`config.mk`:
```
export PLATFORM = ihp-sg13g2
export DESIGN_NAME = mantissa_align_seq
export DESIGN_NICKNAME = d
export VERILOG_FILES = /design/src/rtl/mantissa_align_seq.sv
export SDC_FILE = /design/constraint.sdc
export NUM_CORES = 1
export LEC_CHECK = 0
export ABC_CLOCK_PERIOD_IN_PS = 1100
export BUFFER_PORTS_ARGS = -buffer_cell sg13g2_buf_2
export CAP_MARGIN = 30
export CELL_PAD_IN_SITES_DETAIL_PLACEMENT = 1
export CELL_PAD_IN_SITES_GLOBAL_PLACEMENT = 1
export CORE_UTILIZATION = 41
export DETAILED_ROUTE_END_ITERATION = 10
export HOLD_SLACK_MARGIN = 0.08
export PLACE_DENSITY_LB_ADDON = 0.1
export SETUP_SLACK_MARGIN = 0.5
export SYNTH_ARGS = -nofsm -noshare
export SYNTH_HDL_FRONTEND = slang
export SYNTH_SLANG_ARGS = --single-unit
```
`constraint.sdc`:
```
create_clock -name clk -period 1.1 [get_ports clk]
set_input_delay 0.11 -clock clk [delete_from_list [all_inputs] [get_ports clk]]
set_output_delay 0.11 -clock clk [all_outputs]
set_load 0.05 [all_outputs]
```
`src/rtl/mantissa_align_seq.sv`:
```
// -----------------------------------------------------------------------------
// mantissa_align_seq
//
// Alignment stage that sits between the exponent subtractor and the mantissa
// adder/subtractor. It orders the two operands by exponent and right-shifts the
// smaller-exponent mantissa by the exponent difference. Bits shifted out are
// collected into guard, round and sticky (G, R, S) bits.
//
// By default the shift is iterative, one bit per clock. Defining ALIGN_FAST_EN
// at compile time replaces it with a single-cycle barrel shift. Both modes
// produce bit-identical outputs.
//
// Ports
//   clk           : clock, rising edge
//   rst           : synchronous active-high reset
//   in_valid      : operand set valid
//   in_ready      : block accepts an operand set (IDLE and not in reset)
//   man_a, man_b  : mantissas with hidden bit, MAN_WIDTH+1 bits
//   exp_disc      : 10 = A greater, 00 = A less, 11/01 = equal
//   shift_spaces  : unsigned exponent difference
//   exp_value     : larger exponent, passed through
//   sign_in       : result sign, passed through
//   out_valid     : aligned result valid
//   out_ready     : downstream accepts the result
//   man_big       : {larger-exponent mantissa, 3'b000}
//   man_small     : aligned smaller mantissa, {G, R, S} in the low 3 bits
//   exp_out       : registered exp_value
//   sign_out      : registered sign_in
//   swapped       : 1 when B is the larger-exponent operand
// -----------------------------------------------------------------------------
module mantissa_align_seq #(
    parameter int MAN_WIDTH = 23,
    parameter int EXP_WIDTH = 8
) (
    input  logic                 clk,
    input  logic                 rst,
    input  logic                 in_valid,
    output logic                 in_ready,
    input  logic [MAN_WIDTH:0]   man_a,
    input  logic [MAN_WIDTH:0]   man_b,
    input  logic [1:0]           exp_disc,
    input  logic [EXP_WIDTH-1:0] shift_spaces,
    input  logic [EXP_WIDTH-1:0] exp_value,
    input  logic                 sign_in,
    output logic                 out_valid,
    input  logic                 out_ready,
    output logic [MAN_WIDTH+3:0] man_big,
    output logic [MAN_WIDTH+3:0] man_small,
    output logic [EXP_WIDTH-1:0] exp_out,
    output logic                 sign_out,
    output logic                 swapped
);

    localparam int W     = MAN_WIDTH + 4;
    localparam int CNT_W = $clog2(W + 1);
    localparam logic [CNT_W-1:0] W_CNT = CNT_W'(W);

    typedef enum logic [1:0] {
        IDLE  = 2'd0,
        SHIFT = 2'd1,
        DONE  = 2'd2
    } state_t;

    state_t           state;
    logic [W-1:0]     small_q;

    logic             swap_sel;
    logic [W-1:0]     big_sel;
    logic [W-1:0]     small_sel;
    logic [CNT_W-1:0] eff_cnt;

    // in_ready is the only combinational output; it must drop during reset.
    assign in_ready  = (state == IDLE) && !rst;
    assign man_small = small_q;

    // Operand ordering and effective shift count, evaluated against the live
    // inputs so the IDLE capture edge can load everything at once.
    always_comb begin
        // NOTE: every always_comb output gets a value on every path (here, up
        // front) so no latch is inferred.
        swap_sel  = (exp_disc == 2'b00);
        big_sel   = {(swap_sel ? man_b : man_a), 3'b000};
        small_sel = {(swap_sel ? man_a : man_b), 3'b000};
        eff_cnt   = '0;
        // exp_disc[0] set means equal exponents (11, and 01 treated as 11).
        if (!exp_disc[0]) begin
            // A shift of W or more moves every bit into sticky; clamping to W
            // bounds both the iterative latency and the barrel shift amount.
            if (32'(shift_spaces) >= 32'(W)) begin
                eff_cnt = W_CNT;
            end else begin
                eff_cnt = CNT_W'(shift_spaces);
            end
        end
    end

`ifdef ALIGN_FAST_EN
    logic [W-1:0] fast_small;
    logic         fast_sticky;

    // Single-cycle equivalent of eff_cnt iterations: bit0 of the result is
    // the OR of every bit that leaves the register plus the bit landing there.
    always_comb begin
        fast_sticky = 1'b0;
        for (int i = 0; i < W; i++) begin
            if (i < int'(eff_cnt)) begin
                fast_sticky = fast_sticky | small_sel[i];
            end
        end
        fast_small    = small_sel >> eff_cnt;
        fast_small[0] = fast_small[0] | fast_sticky;
    end
`else
    logic [CNT_W-1:0] cnt;
`endif

    always_ff @(posedge clk) begin
        if (rst) begin
            // NOTE: sequential state uses non-blocking assignments only, so
            // every register samples the pre-edge values of the others.
            state     <= IDLE;
            out_valid <= 1'b0;
            man_big   <= '0;
            small_q   <= '0;
            exp_out   <= '0;
            sign_out  <= 1'b0;
            swapped   <= 1'b0;
`ifndef ALIGN_FAST_EN
            cnt       <= '0;
`endif
        end else begin
            case (state)
                IDLE: begin
                    if (in_valid) begin
                        man_big  <= big_sel;
                        exp_out  <= exp_value;
                        sign_out <= sign_in;
                        swapped  <= swap_sel;
`ifdef ALIGN_FAST_EN
                        small_q   <= fast_small;
                        state     <= DONE;
                        out_valid <= 1'b1;
`else
                        small_q <= small_sel;
                        cnt     <= eff_cnt;
                        if (eff_cnt == '0) begin
                            state     <= DONE;
                            out_valid <= 1'b1;
                        end else begin
                            state <= SHIFT;
                        end
`endif
                    end
                end

                SHIFT: begin
`ifdef ALIGN_FAST_EN
                    // Unreachable with the barrel shifter.
                    state <= IDLE;
`else
                    // The old round bit is folded into sticky, so sticky keeps
                    // the OR of everything shifted past the guard position.
                    small_q <= {1'b0, small_q[W-1:2], small_q[1] | small_q[0]};
                    cnt     <= cnt - 1'b1;
                    if (cnt == CNT_W'(1)) begin
                        state     <= DONE;
                        out_valid <= 1'b1;
                    end
`endif
                end

                DONE: begin
                    // Outputs hold until the consumer takes them.
                    if (out_ready) begin
                        state     <= IDLE;
                        out_valid <= 1'b0;
                    end
                end

                default: begin
                    state     <= IDLE;
                    out_valid <= 1'b0;
                end
            endcase
        end
    end

endmodule

```
==> results of run 1 <==
[through the flow]
stage | cell area (um^2) | TNS (ps) | setup slack [ps]
after global placement | 8960 | 0 | 125
after floorplan | 7960 | 0 | 210
after CTS | 12600 | 0 | 94.5
after detailed placement | 8960 | -180 | -43.2
[cells by family after synthesis]
group / count (synthesis)
and+or+nand+nor: 154
AOI/OAI and AO/OA: 85
buffers and inverters: 44
DFF: 69
muxes: 48
other: 2
[repair_timing]
| item | 4_1_cts |
|---|---|
| pin swaps | 35 |
| gates resized for setup | 298 |
| hold endpoints to repair | 38 |
| hold buffers | 47 |
| setup buffers | 68 |
| endpoints found under the setup margin | 132 |
==> impl_metrics.yaml, run 1 <==
run_status:
  outcome: "did not finish"
  haltStage: "5_1_grt"
  error_message: "[ERROR DPL-0033] detailed placement checks failed during check placement."
synth:
  synth_common_cells: "69 x dfrbpq_1, 56 x nor2_1, 48 x mux2_1"
  synth-compound-area-share_pct: 11.9
  ys_ff_latch: 69
  synth_warnings: 1
  yosys.area.top_type: "dfrbpq_1"
  yosys.area.top_type_share_pct: 48.4
  yosysMostFrequentCell: "dfrbpq_1"
  synth-xor-area-share_pct: 0
  ys.flop_type: "dfrbpq_1"
  yosys.area_share.simple_pct: 18.7
  synth_comb_area_leader: "simple AND/OR/NAND/NOR gates"
  synth_area_um2: 6990
  yosysSeqAreaShare_pct: 48.4
  synth_cells: 402
  avgSynthCellArea_um2: 17.4
  yosysUniqueCellTypes: 29
  synthTopCellsByArea: "dfrbpq_1 48%, mux2_1 12%, a21oi_1 6.1%"
  synthMuxAreaShare_pct: 12.5
cts:
  cts_buffers: 17
  cts_root_buf: "buf_4"
  htree_num_levels: 4
  cts.sinks: 69
  cts_buffer_depth: 2
timing:
  worst_endpoint: "in_ready"
  worstEpCategory: "primary output"
floorplanning:
  io_pins: 137
  num_rows: 34
  start_util_pct: 41.8
  die-width_um: 166
  die_h_um: 166
global_routing:
  grt_max_degree: 17
  antenna_found_initial: 0
placement:
  place.port_buffers: 133
  hpwl_mm: 13.8
  dp_cells: 626
  place.gp.congestion: 0.521
==> inputs of run 2 (changes only) <==
- CELL_PAD_IN_SITES_DETAIL_PLACEMENT: 1 -> unset
- CELL_PAD_IN_SITES_GLOBAL_PLACEMENT: 1 -> unset
- CORE_UTILIZATION: 41 -> 40
- HOLD_SLACK_MARGIN: 0.08 -> unset
- PLACE_DENSITY_LB_ADDON: 0.1 -> 0.15
- SETUP_SLACK_MARGIN: 0.5 -> unset
==> run 2 against run 1 <==
Area after synthesis unchanged. The flow now finishes, with violations (max-fanout violations). Synthesized cell count unchanged.
==> impl_metrics.yaml, run 2 <==
run_status:
  outcome: "complete, but fails checks"
  violations: "max-fanout violations"
cells_and_area:
  largest_reg_flops: 27
  layout_commonest_cell: "buf_2"
  area_growth_pct: 33.5
  final_cell_mix: "152 x buf_2, 69 x tiehi, 68 x dfrbpq_1"
  fin_nets: 724
  antenna_cells: 0
  layout-drive-gt1-share_pct: 28.9
job:
  maxCapViolCount: 0
route:
  via_count: 3428
  drc: 0
  initialDrtViolationCount: 153
  wl_per_cell_um: 23.5
  vias_per_cell: 5.18
  antenna_left: 0
  wirelength_mm: 15.5
  drt_first_pass_iters: 4
placement:
  place.gp.congestion: 0.521
  hpwl_mm: 12.6
  place.port_buffers: 133
  place_ws_ps: 61.4
cts:
  cts.sinks: 69
  cts_buffer_depth: 2
  cts_buffers: 17
  clock_latency_ps: 330
  clk_pin_slew_ps: 30
  cts_tree: "built"
  cts_root_buf: "buf_4"
  htree_num_levels: 4
  cts_post_setup_buffers_inserted: 0
global_routing:
  first_global_vias: 3682
  grt_overflow: 0
  track_usage_pct: 7.66
  antenna_found_initial: 0
  grt_max_degree: 17
  grt_pass1_wl_mm: 24.2
synth:
  synth_cells: 402
  synthTopCellsByArea: "dfrbpq_1 48%, mux2_1 12%, a21oi_1 6.1%"
  ys.flop_type: "dfrbpq_1"
  yosys.area.top_type: "dfrbpq_1"
  yosys.area.top_type_share_pct: 48.4
  synth_area_um2: 6990
  avgSynthCellArea_um2: 17.4
  yosysUniqueCellTypes: 29
  synth_warnings: 1
  yosysMostFrequentCell: "dfrbpq_1"
  yosysSeqAreaShare_pct: 48.4
  synth_common_cells: "69 x dfrbpq_1, 56 x nor2_1, 48 x mux2_1"
  ys_ff_latch: 69
timing:
  tightest_slew_ps: 360
  period_share_pct: 93.6
  slew_violations: 0
  rsz0062_at_grt: "no"
  holdWs_ps: 30.0
  setup_ws_ps: 70.4
  fin_skew_ps: 2.62
  hold_violations: 0
  layout_min_cycle_time_ps: 1030
  drv_fanout: 1
  final.setup.tns_ps: 0
  max_freq_ghz: 0.971
  finalSetupViolations: 0
  slew-limit-headroom_pct: 85.7
floorplanning:
  die-width_um: 167
  start_util_pct: 41.3
  num_rows: 34
  dieArea_um2: 28000
  io_pins: 137
  core_area_um2: 16900
  die_h_um: 167
  nWellTaps: 0
min_path:
  hold_path.class: "in -> reg"
worst_setup_path:
  cp_max_fo: 6
  crit_path_end_kind: "output pin"
  crit_arrival_ps: 920
  cp-start-kind: "flip-flop"
  critical_path_class: "reg -> out"
  critPathRequiredTime_ps: 990
power_and_ir_drop:
  pwr-share-clk_pct: 25.7
  powerDensity_nw_per_um2: 780
  p_leak_nw: 520
  pwr-share-comb_pct: 21.3
  power_switching_mw: 1.82
  p_seq_share_pct: 53.0
  sw_frac_of_total_pct: 25.0
  p_int_mw: 5.46
  vdd_drop_max_uv: 12500
## run 2: cell counts after synthesis
Identical to the previous run, type by type.
## run 2: what timing repair did
| action | 4_1_cts | 5_1_grt |
|---|---|---|
| setup endpoints to repair | 1 | 47 |
| hold buffers | 9 | 0 |
| pin swaps | 0 | 0 |
| hold endpoints to repair | 9 | 0 |
| resized for setup | 2 | 7 |
## run 2: cell families after synthesis
kind of cell / Yosys count / synth area share [%]
buffers and inverters: 44 / 8.36
other: 2 / 0.208
AO/OA/AOI/OAI: 85 / 11.9
flip-flops: 69 / 48.4
multiplexers: 48 / 12.5
AND/OR/NAND/NOR: 154 / 18.7
## run 2: final timing paths
check / startpoint / to / slack [ps] / cells after the start
setup / recovery: state[1] / in_ready / 70 / 3
hold / removal: shift_spaces[1] / cnt[1] / 30 / 3
setup reg to reg: state[0] / cnt[2] / 90 / 5
hold reg to reg: man_small[0] / man_small[0] / 290 / 2
## run 2: worst max-delay path: stages, from the launching register on
cell and delay, ps:
dfrbpq_2 210, buf_2 110, nor3_2 140, buf_8 120
## run 2: power groups by stage
stage / clock network [mW] / registers (mW) / logic [mW]
after detailed placement: 0 / 3.89 / 1.53
after CTS: 1.90 / 3.86 / 1.55
after floorplan: 0 / 4.23 / 0.734
final: 1.87 / 3.86 / 1.55
after global routing: 2.04 / 3.89 / 1.69
after global placement: 0 / 3.89 / 1.51
## run 2: through the flow
stage,instance area (um^2),utilization [%],power (mW),std cells
global route,9330,55.2,7.62,662
finish,9330,55.2,7.28,662
floorplan,7500,-,4.97,472
global placement,8700,51.5,5.40,625
CTS,9310,55.1,7.32,662
detailed placement,8700,51.5,5.42,625
## run 2: layer usage
metal,GRT usage (%),vias up,routed length [um]
Metal1,-,1899,-
Metal2,19.4,1503,8580
Metal3,12.1,26,6780
Metal4,0,0,166
Metal5,0,-,0
## run 2: layout make-up
type                       count  area (um^2)
multi-input combinational    287         3020
fill                         987         7570
clock buffer                  17          392
timing repair buffer         199         1910
clock inverter                11         59.9
tie                           72          523
inverter                       7         38.1
sequential                    69         3380
(Power assumes the default switching activity.)
==> inputs of run 3 (changes only) <==
- ABC_AREA: unset -> 1
==> run 3 against run 2 <==
The run still ends with max-fanout violations unresolved. Core utilization increased by 4.0 points. Clock power hardly changed. Combinational power increased by 88%. Critical path depth rose by 7. Cell count increased by 14%. Final area increased by 2.6%. Area after synthesis is 3.5% lower. Routed wire length grew 7.3%. Total power grew 25%. Die area shrank 2.7%. Critical path type is now reg -> reg. Largest cell class unchanged.
==> impl_metrics.yaml, run 3 <==
synth:
  synthTopCellsByArea: "dfrbpq_1 50%, a21oi_1 10%, nand2_1 8.6%"
  synth_warnings: 1
  synth_area_um2: 6750
  ys_ff_latch: 69
  yosysMostFrequentCell: "nand2_1"
  yosysUniqueCellTypes: 28
  yosys.area.top_type_share_pct: 50.1
  yosys.area.top_type: "dfrbpq_1"
  synth_common_cells: "80 x nand2_1, 78 x a21oi_1, 70 x inv_1"
  yosysSeqAreaShare_pct: 50.1
  ys.flop_type: "dfrbpq_1"
  avgSynthCellArea_um2: 14.1
  synth_cells: 479
worst_setup_path:
  reg2reg_from: "state[0]"
  cp.buffers_inverters: 4
  crit_path_end_kind: "flip-flop"
  cpLargestDelayFamily: "buffers and inverters"
  max_stage_delay_ps: 200
  critPathLaunch: "state[0]"
  crit_arrival_ps: 1270
  crit_chain: "nor2_2 > nand2b_1 > nand2_2 > nor2_2 > inv_4 > buf_1 > nand2_2 > buf_2 > buf_4 > o21ai_1"
  critical_path_class: "reg -> reg"
  cp-start-kind: "flip-flop"
  cp_slowest_cell: "dfrbpq_2"
  cp_max_fo: 8
  critPathRequiredTime_ps: 1300
cts:
  clock_latency_ps: 330
  cts_buffer_depth: 2
  cts_root_buf: "buf_4"
  clk_pin_slew_ps: 30
  cts_tree: "built"
  htree_num_levels: 4
  cts.sinks: 69
  cts_buffers: 17
timing:
  period_share_pct: 97.5
  setup_ws_ps: 27.7
  rsz0062_at_grt: "yes"
  layout_min_cycle_time_ps: 1070
  slew_violations: 0
  slew-limit-headroom_pct: 90.9
  max_freq_ghz: 0.933
  finalSetupViolations: 0
  fin_skew_ps: 5.41
  tightest_slew_ps: 228
  hold_violations: 0
  drv_fanout: 1
power_and_ir_drop:
  p_leak_nw: 457
  vdd_drop_max_uv: 10200
  powerDensity_nw_per_um2: 950
  total_power_mw: 9.10
floorplanning:
  num_rows: 33
  io_pins: 137
  start_util_pct: 41.7
  core_area_um2: 16200
  dieArea_um2: 27200
  die-width_um: 165
  die_h_um: 165
  nWellTaps: 0
route:
  wl_per_cell_um: 22.1
  drt_first_pass_iters: 4
  drc: 0
  initialDrtViolationCount: 186
  wirelength_mm: 16.7
  route.metal3.wl_mm: 6.98
  wl_metal2_mm: 9.31
  vias_per_cell: 5.11
  antenna_left: 0
  routed-wl-metal4_um: 369
  via_count: 3858
global_routing:
  grt_pass1_wl_mm: 25.2
  grt_overflow: 0
  first_global_vias: 3942
  track_usage_pct: 8.25
  antenna_found_initial: 0
  grt_max_degree: 17
cells_and_area:
  fillers: 956
  area_growth_pct: 41.9
  layout_commonest_cell: "buf_2"
  antenna_cells: 0
  fin_nets: 817
  final_cell_mix: "152 x buf_2, 81 x inv_1, 76 x nand2_1"
  layout-drive-gt1-share_pct: 26.6
  largest_reg_flops: 27
job:
  maxCapViolCount: 0
min_path:
  hold_path.class: "in -> reg"
  hold_start: "man_b[23]"
run_status:
  violations: "max-fanout violations"
  outcome: "complete, but fails checks"
placement:
  place_ws_ps: -46.4
  place.port_buffers: 133
  place.gp.congestion: 0.525
  hpwl_mm: 13.2
==> run 3: cell count changes after synthesis, sizes merged, moves of 17 or more <==
| cell | delta |
|---|---|
| a21oi | +31 |
| inv | +65 |
| mux2 | -48 |
| nand2 | +35 |
| nand2b | +17 |
| nor2 | -42 |
| nor3 | -24 |
| o21ai | +54 |
==> run 3: cells by family (layout without fill, tap and decap cells) <==
logic type                count (synthesis)  count (layout)  synth area share [%]
buffers and inverters                   104             310                  9.82
and+or+nand+nor                         135             135                  16.0
DFF                                      69              69                  50.1
other                                     2              72                 0.215
AOI/OAI and AO/OA                       168             168                  23.7
xor gates and xnor gates                  1               1                 0.215
==> run 3: per-stage QoR <==
stage / hold WS, ps / std cells / utilization (%) / instance area [um^2] / setup TNS [ps]
6_report: 27.4 / 755 / 59.2 / 9580 / 0
5_1_grt: 2.28 / 755 / 59.2 / 9580 / -501
4_1_cts: 7.27 / 746 / 57.8 / 9350 / -6.25
3_5_place_dp: 277 / 706 / 53.7 / 8680 / -372
3_3_place_gp: 276 / 705 / 53.6 / 8670 / 0
2_1_floorplan: 209 / 549 / - / 7260 / 0
==> run 3: worst reg2reg max path, stage delays in order, from the launching register on <==
cell and delay (ps):
dfrbpq_2 200, nor2_2 70, nand2b_1 80, nand2_2 50
nor2_2 60, inv_4 60, buf_1 80, nand2_2 60
buf_2 100, buf_4 90, o21ai_1 80
==> run 3: final cells by class <==
class	count	area [um^2]	area share (%)
clock buffers	17	392	4.09
clock inverters	11	59.9	0.625
inverters	72	399	4.17
multi-input cells	304	2730	28.5
flip-flops and latches	69	3380	35.3
tie cells	72	523	5.46
repair buffers	210	2090	21.8
==> run 3: what timing repair did <==
action                                  4_1_cts  5_1_grt
hold endpoints to repair                     12        1
hold buffers                                 10        1
endpoints found under the setup margin       24       61
resized for setup                            10       24
pin swaps                                     0        7
setup buffers                                 2        8
==> run 3: metal layers <==
metal / share of wire (%) / global-route usage (%) / up-vias
Metal1: - / - / 2104
Metal2: 56 / 21.3 / 1690
Metal3: 42 / 12.6 / 64
Metal4: 2.2 / 0 / 0
Metal5: 0 / 0 / -
==> run 3: path summary, 6_finish.rpt <==
kind	cells past startpoint	slack [ps]	to
setup / recovery	10	30	man_big[22]
hold reg to reg	2	300	man_small[0]
hold / removal	3	30	man_big[26]
setup reg to reg	10	30	man_big[22]
==> run 3: where the power goes <==
part,internal (mW),switching [mW]
logic,1.01,1.90
registers,4.12,0.221
clock network,1.12,0.732
==> inputs of run 4 (changes only) <==
- ABC_CLOCK_PERIOD_IN_PS: 1100 -> 1050
- CORE_MARGIN: unset -> 24
- CORE_UTILIZATION: 40 -> 52
- clock period: 1.1 -> 1.05 ns (I/O delays scaled with it)
==> run 4 against run 3 <==
The run still ends with max-fanout violations unresolved. Die area decreased by 3.6%. Routed wire length grew 7.4%. Non-clock buffer count grew 14. Worst hold slack worse by 5.7 ps. Global-route usage grew 0.66 points. First-iteration DRC count is 88% higher. Flip-flop and latch count stayed put. Final area rose by 3.2%. Sequential share of layout area down 1.1 points. Worst setup slack lost 15 ps. Count of clock-buffer cells in the layout unchanged. Clock power is 4% higher. Highest routed layer is now Metal5.
==> impl_metrics.yaml, run 4 (synthesis results as in run 3) <==
timing:
  slew_violations: 0
  rsz0062_at_grt: "yes"
  slew-limit-headroom_pct: 91.6
  period_share_pct: 98.8
  finalSetupViolations: 0
  max_freq_ghz: 0.964
  drv_fanout: 1
  fin_skew_ps: 3.54
  setup_ws_ps: 12.4
  holdWs_ps: 21.7
  tightest_slew_ps: 211
  hold_violations: 0
  layout_min_cycle_time_ps: 1040
worst_setup_path:
  critical_path_class: "reg -> reg"
  reg2reg_slack_ps: 10
  reg2reg_from: "state[0]"
  cp_max_fo: 8
  crit_arrival_ps: 1230
  crit_path_end_kind: "flip-flop"
  cp_slowest_cell: "dfrbpq_2"
  reg2reg_to: "man_small[19]"
  cp_common_cell: "nor2_2"
  cp.buffers_inverters: 3
  cpLargestDelayFamily: "simple AND/OR/NAND/NOR gates"
  crit_chain: "nor2_2 > nand2b_1 > nand2_2 > nor2_2 > inv_4 > buf_8 > buf_16 > a21oi_2 > a22oi_1 > a21oi_1"
  cp-start-kind: "flip-flop"
  max_stage_delay_ps: 200
  critPathRequiredTime_ps: 1250
  reg2reg_depth: 10
route:
  initialDrtViolationCount: 349
  route.metal3.wl_mm: 7.15
  antenna_left: 0
  wirelength_mm: 17.9
  drc: 0
  via_count: 4128
  highest_layer: "Metal5"
  wl_per_cell_um: 23.3
  drt_first_pass_iters: 4
  routed-wl-metal4_um: 991
  vias_per_cell: 5.37
  wl_metal2_mm: 9.74
placement:
  place.gp.congestion: 0.558
  place_area_um2: 8830
  dp_cells: 716
  place_ws_ps: -43.4
  place.port_buffers: 133
  hpwl_mm: 14.0
global_routing:
  track_usage_pct: 8.90
  grt_pass1_wl_mm: 26.2
  antenna_found_initial: 0
  first_global_vias: 3999
  grt_overflow: 0
  grt_max_degree: 17
floorplanning:
  nWellTaps: 0
  start_util_pct: 54.1
  dieArea_um2: 26200
  die_h_um: 162
  num_rows: 29
  io_pins: 137
  core_area_um2: 12500
  die-width_um: 162
cells_and_area:
  final_cell_mix: "150 x buf_2, 81 x inv_1, 72 x nand2_1"
  final_cell_area_um2: 9880
  largest_reg_flops: 27
  antenna_cells: 0
  final_core_util_pct: 79.3
  fin_nets: 831
  fillers: 553
  layout_commonest_cell: "buf_2"
  area_growth_pct: 46.5
  stdcell_count: 769
  layout-drive-gt1-share_pct: 28.9
power_and_ir_drop:
  vdd_drop_max_uv: 9040
  powerDensity_nw_per_um2: 999
  p_leak_nw: 233
run_status:
  outcome: "complete, but fails checks"
  violations: "max-fanout violations"
cts:
  htree_num_levels: 4
  clock_latency_ps: 330
  cts.sinks: 69
  clk_pin_slew_ps: 40
  cts_tree: "built"
  cts_buffers: 17
  cts_buffer_depth: 2
  cts_root_buf: "buf_4"
job:
  maxCapViolCount: 0
min_path:
  hold_path.class: "in -> reg"
  min_to: "man_big[7]"
  hold_depth: 3
  hold_start: "man_b[4]"
==> run 4: changes by cell type in the layout (fill, tap and decap cells not counted), moves of 2 or more <==
cell / previous run / this run
a21oi_1: 73 / 63
a21oi_2: 5 / 15
buf_1: 34 / 43
buf_2: 152 / 150
buf_4: 6 / 4
buf_8: 23 / 32
nand2_1: 76 / 72
nand2_2: 6 / 10
==> run 4: what timing repair did <==
item / 4_1_cts / 5_1_grt
endpoints found under the hold margin: 10 / 1
setup buffers: 5 / 13
pin swaps: 3 / 15
hold buffers: 10 / 1
setup endpoints to repair: 24 / 60
resized for setup: 9 / 46
==> run 4: tightest hold or removal path, cell delays in order <==
cell and delay (ps):
buf_2 60, o21ai_1 100, a21oi_1 50
==> run 4: layout make-up <==
type                    instances  area (um^2)  area share, %
flip-flops and latches         69         3380           34.2
multi-input cells             304         2810           28.4
repair buffers                224         2320           23.5
tie cells                      72          523           5.29
inverters                      72          399           4.04
clock buffers                  17          392           3.96
clock inverters                11         59.9          0.606
==> run 4: worst max path at each step <==
stage	from	end	slack (ps)	cells after the start
final	state[0]	man_small[19]	10	10
after global routing	state[0]	man_small[19]	-70	10
after CTS	state[1]	man_small[7]	3	10
after detailed placement	state[1]	man_big[4]	-40	9
after global placement	state[1]	man_small[21]	7	6
after floorplan	state[1]	man_big[16]	5	10
==> run 4: metal layers <==
layer	vias up	track usage (%)
Metal3	159	13.0
Metal4	4	0.535
Metal1	2134	-
Metal2	1831	23.3
Metal5	-	0
==> run 4: metrics by stage <==
step | setup TNS (ps) | power, mW
detailed placement | -257 | 7.51
global route | -1170 | 10.3
finish | 0 | 9.88
floorplan | 0 | 6.42
global placement | 0 | 7.43
CTS | 0 | 9.53
==> run 4: power by group <==
group / internal (mW) / switching [mW] / total, mW
registers: 4.31 / 0.235 / 4.55
logic: 1.30 / 2.10 / 3.40
clock network: 1.18 / 0.754 / 1.93
total: 6.79 / 3.09 / 9.88
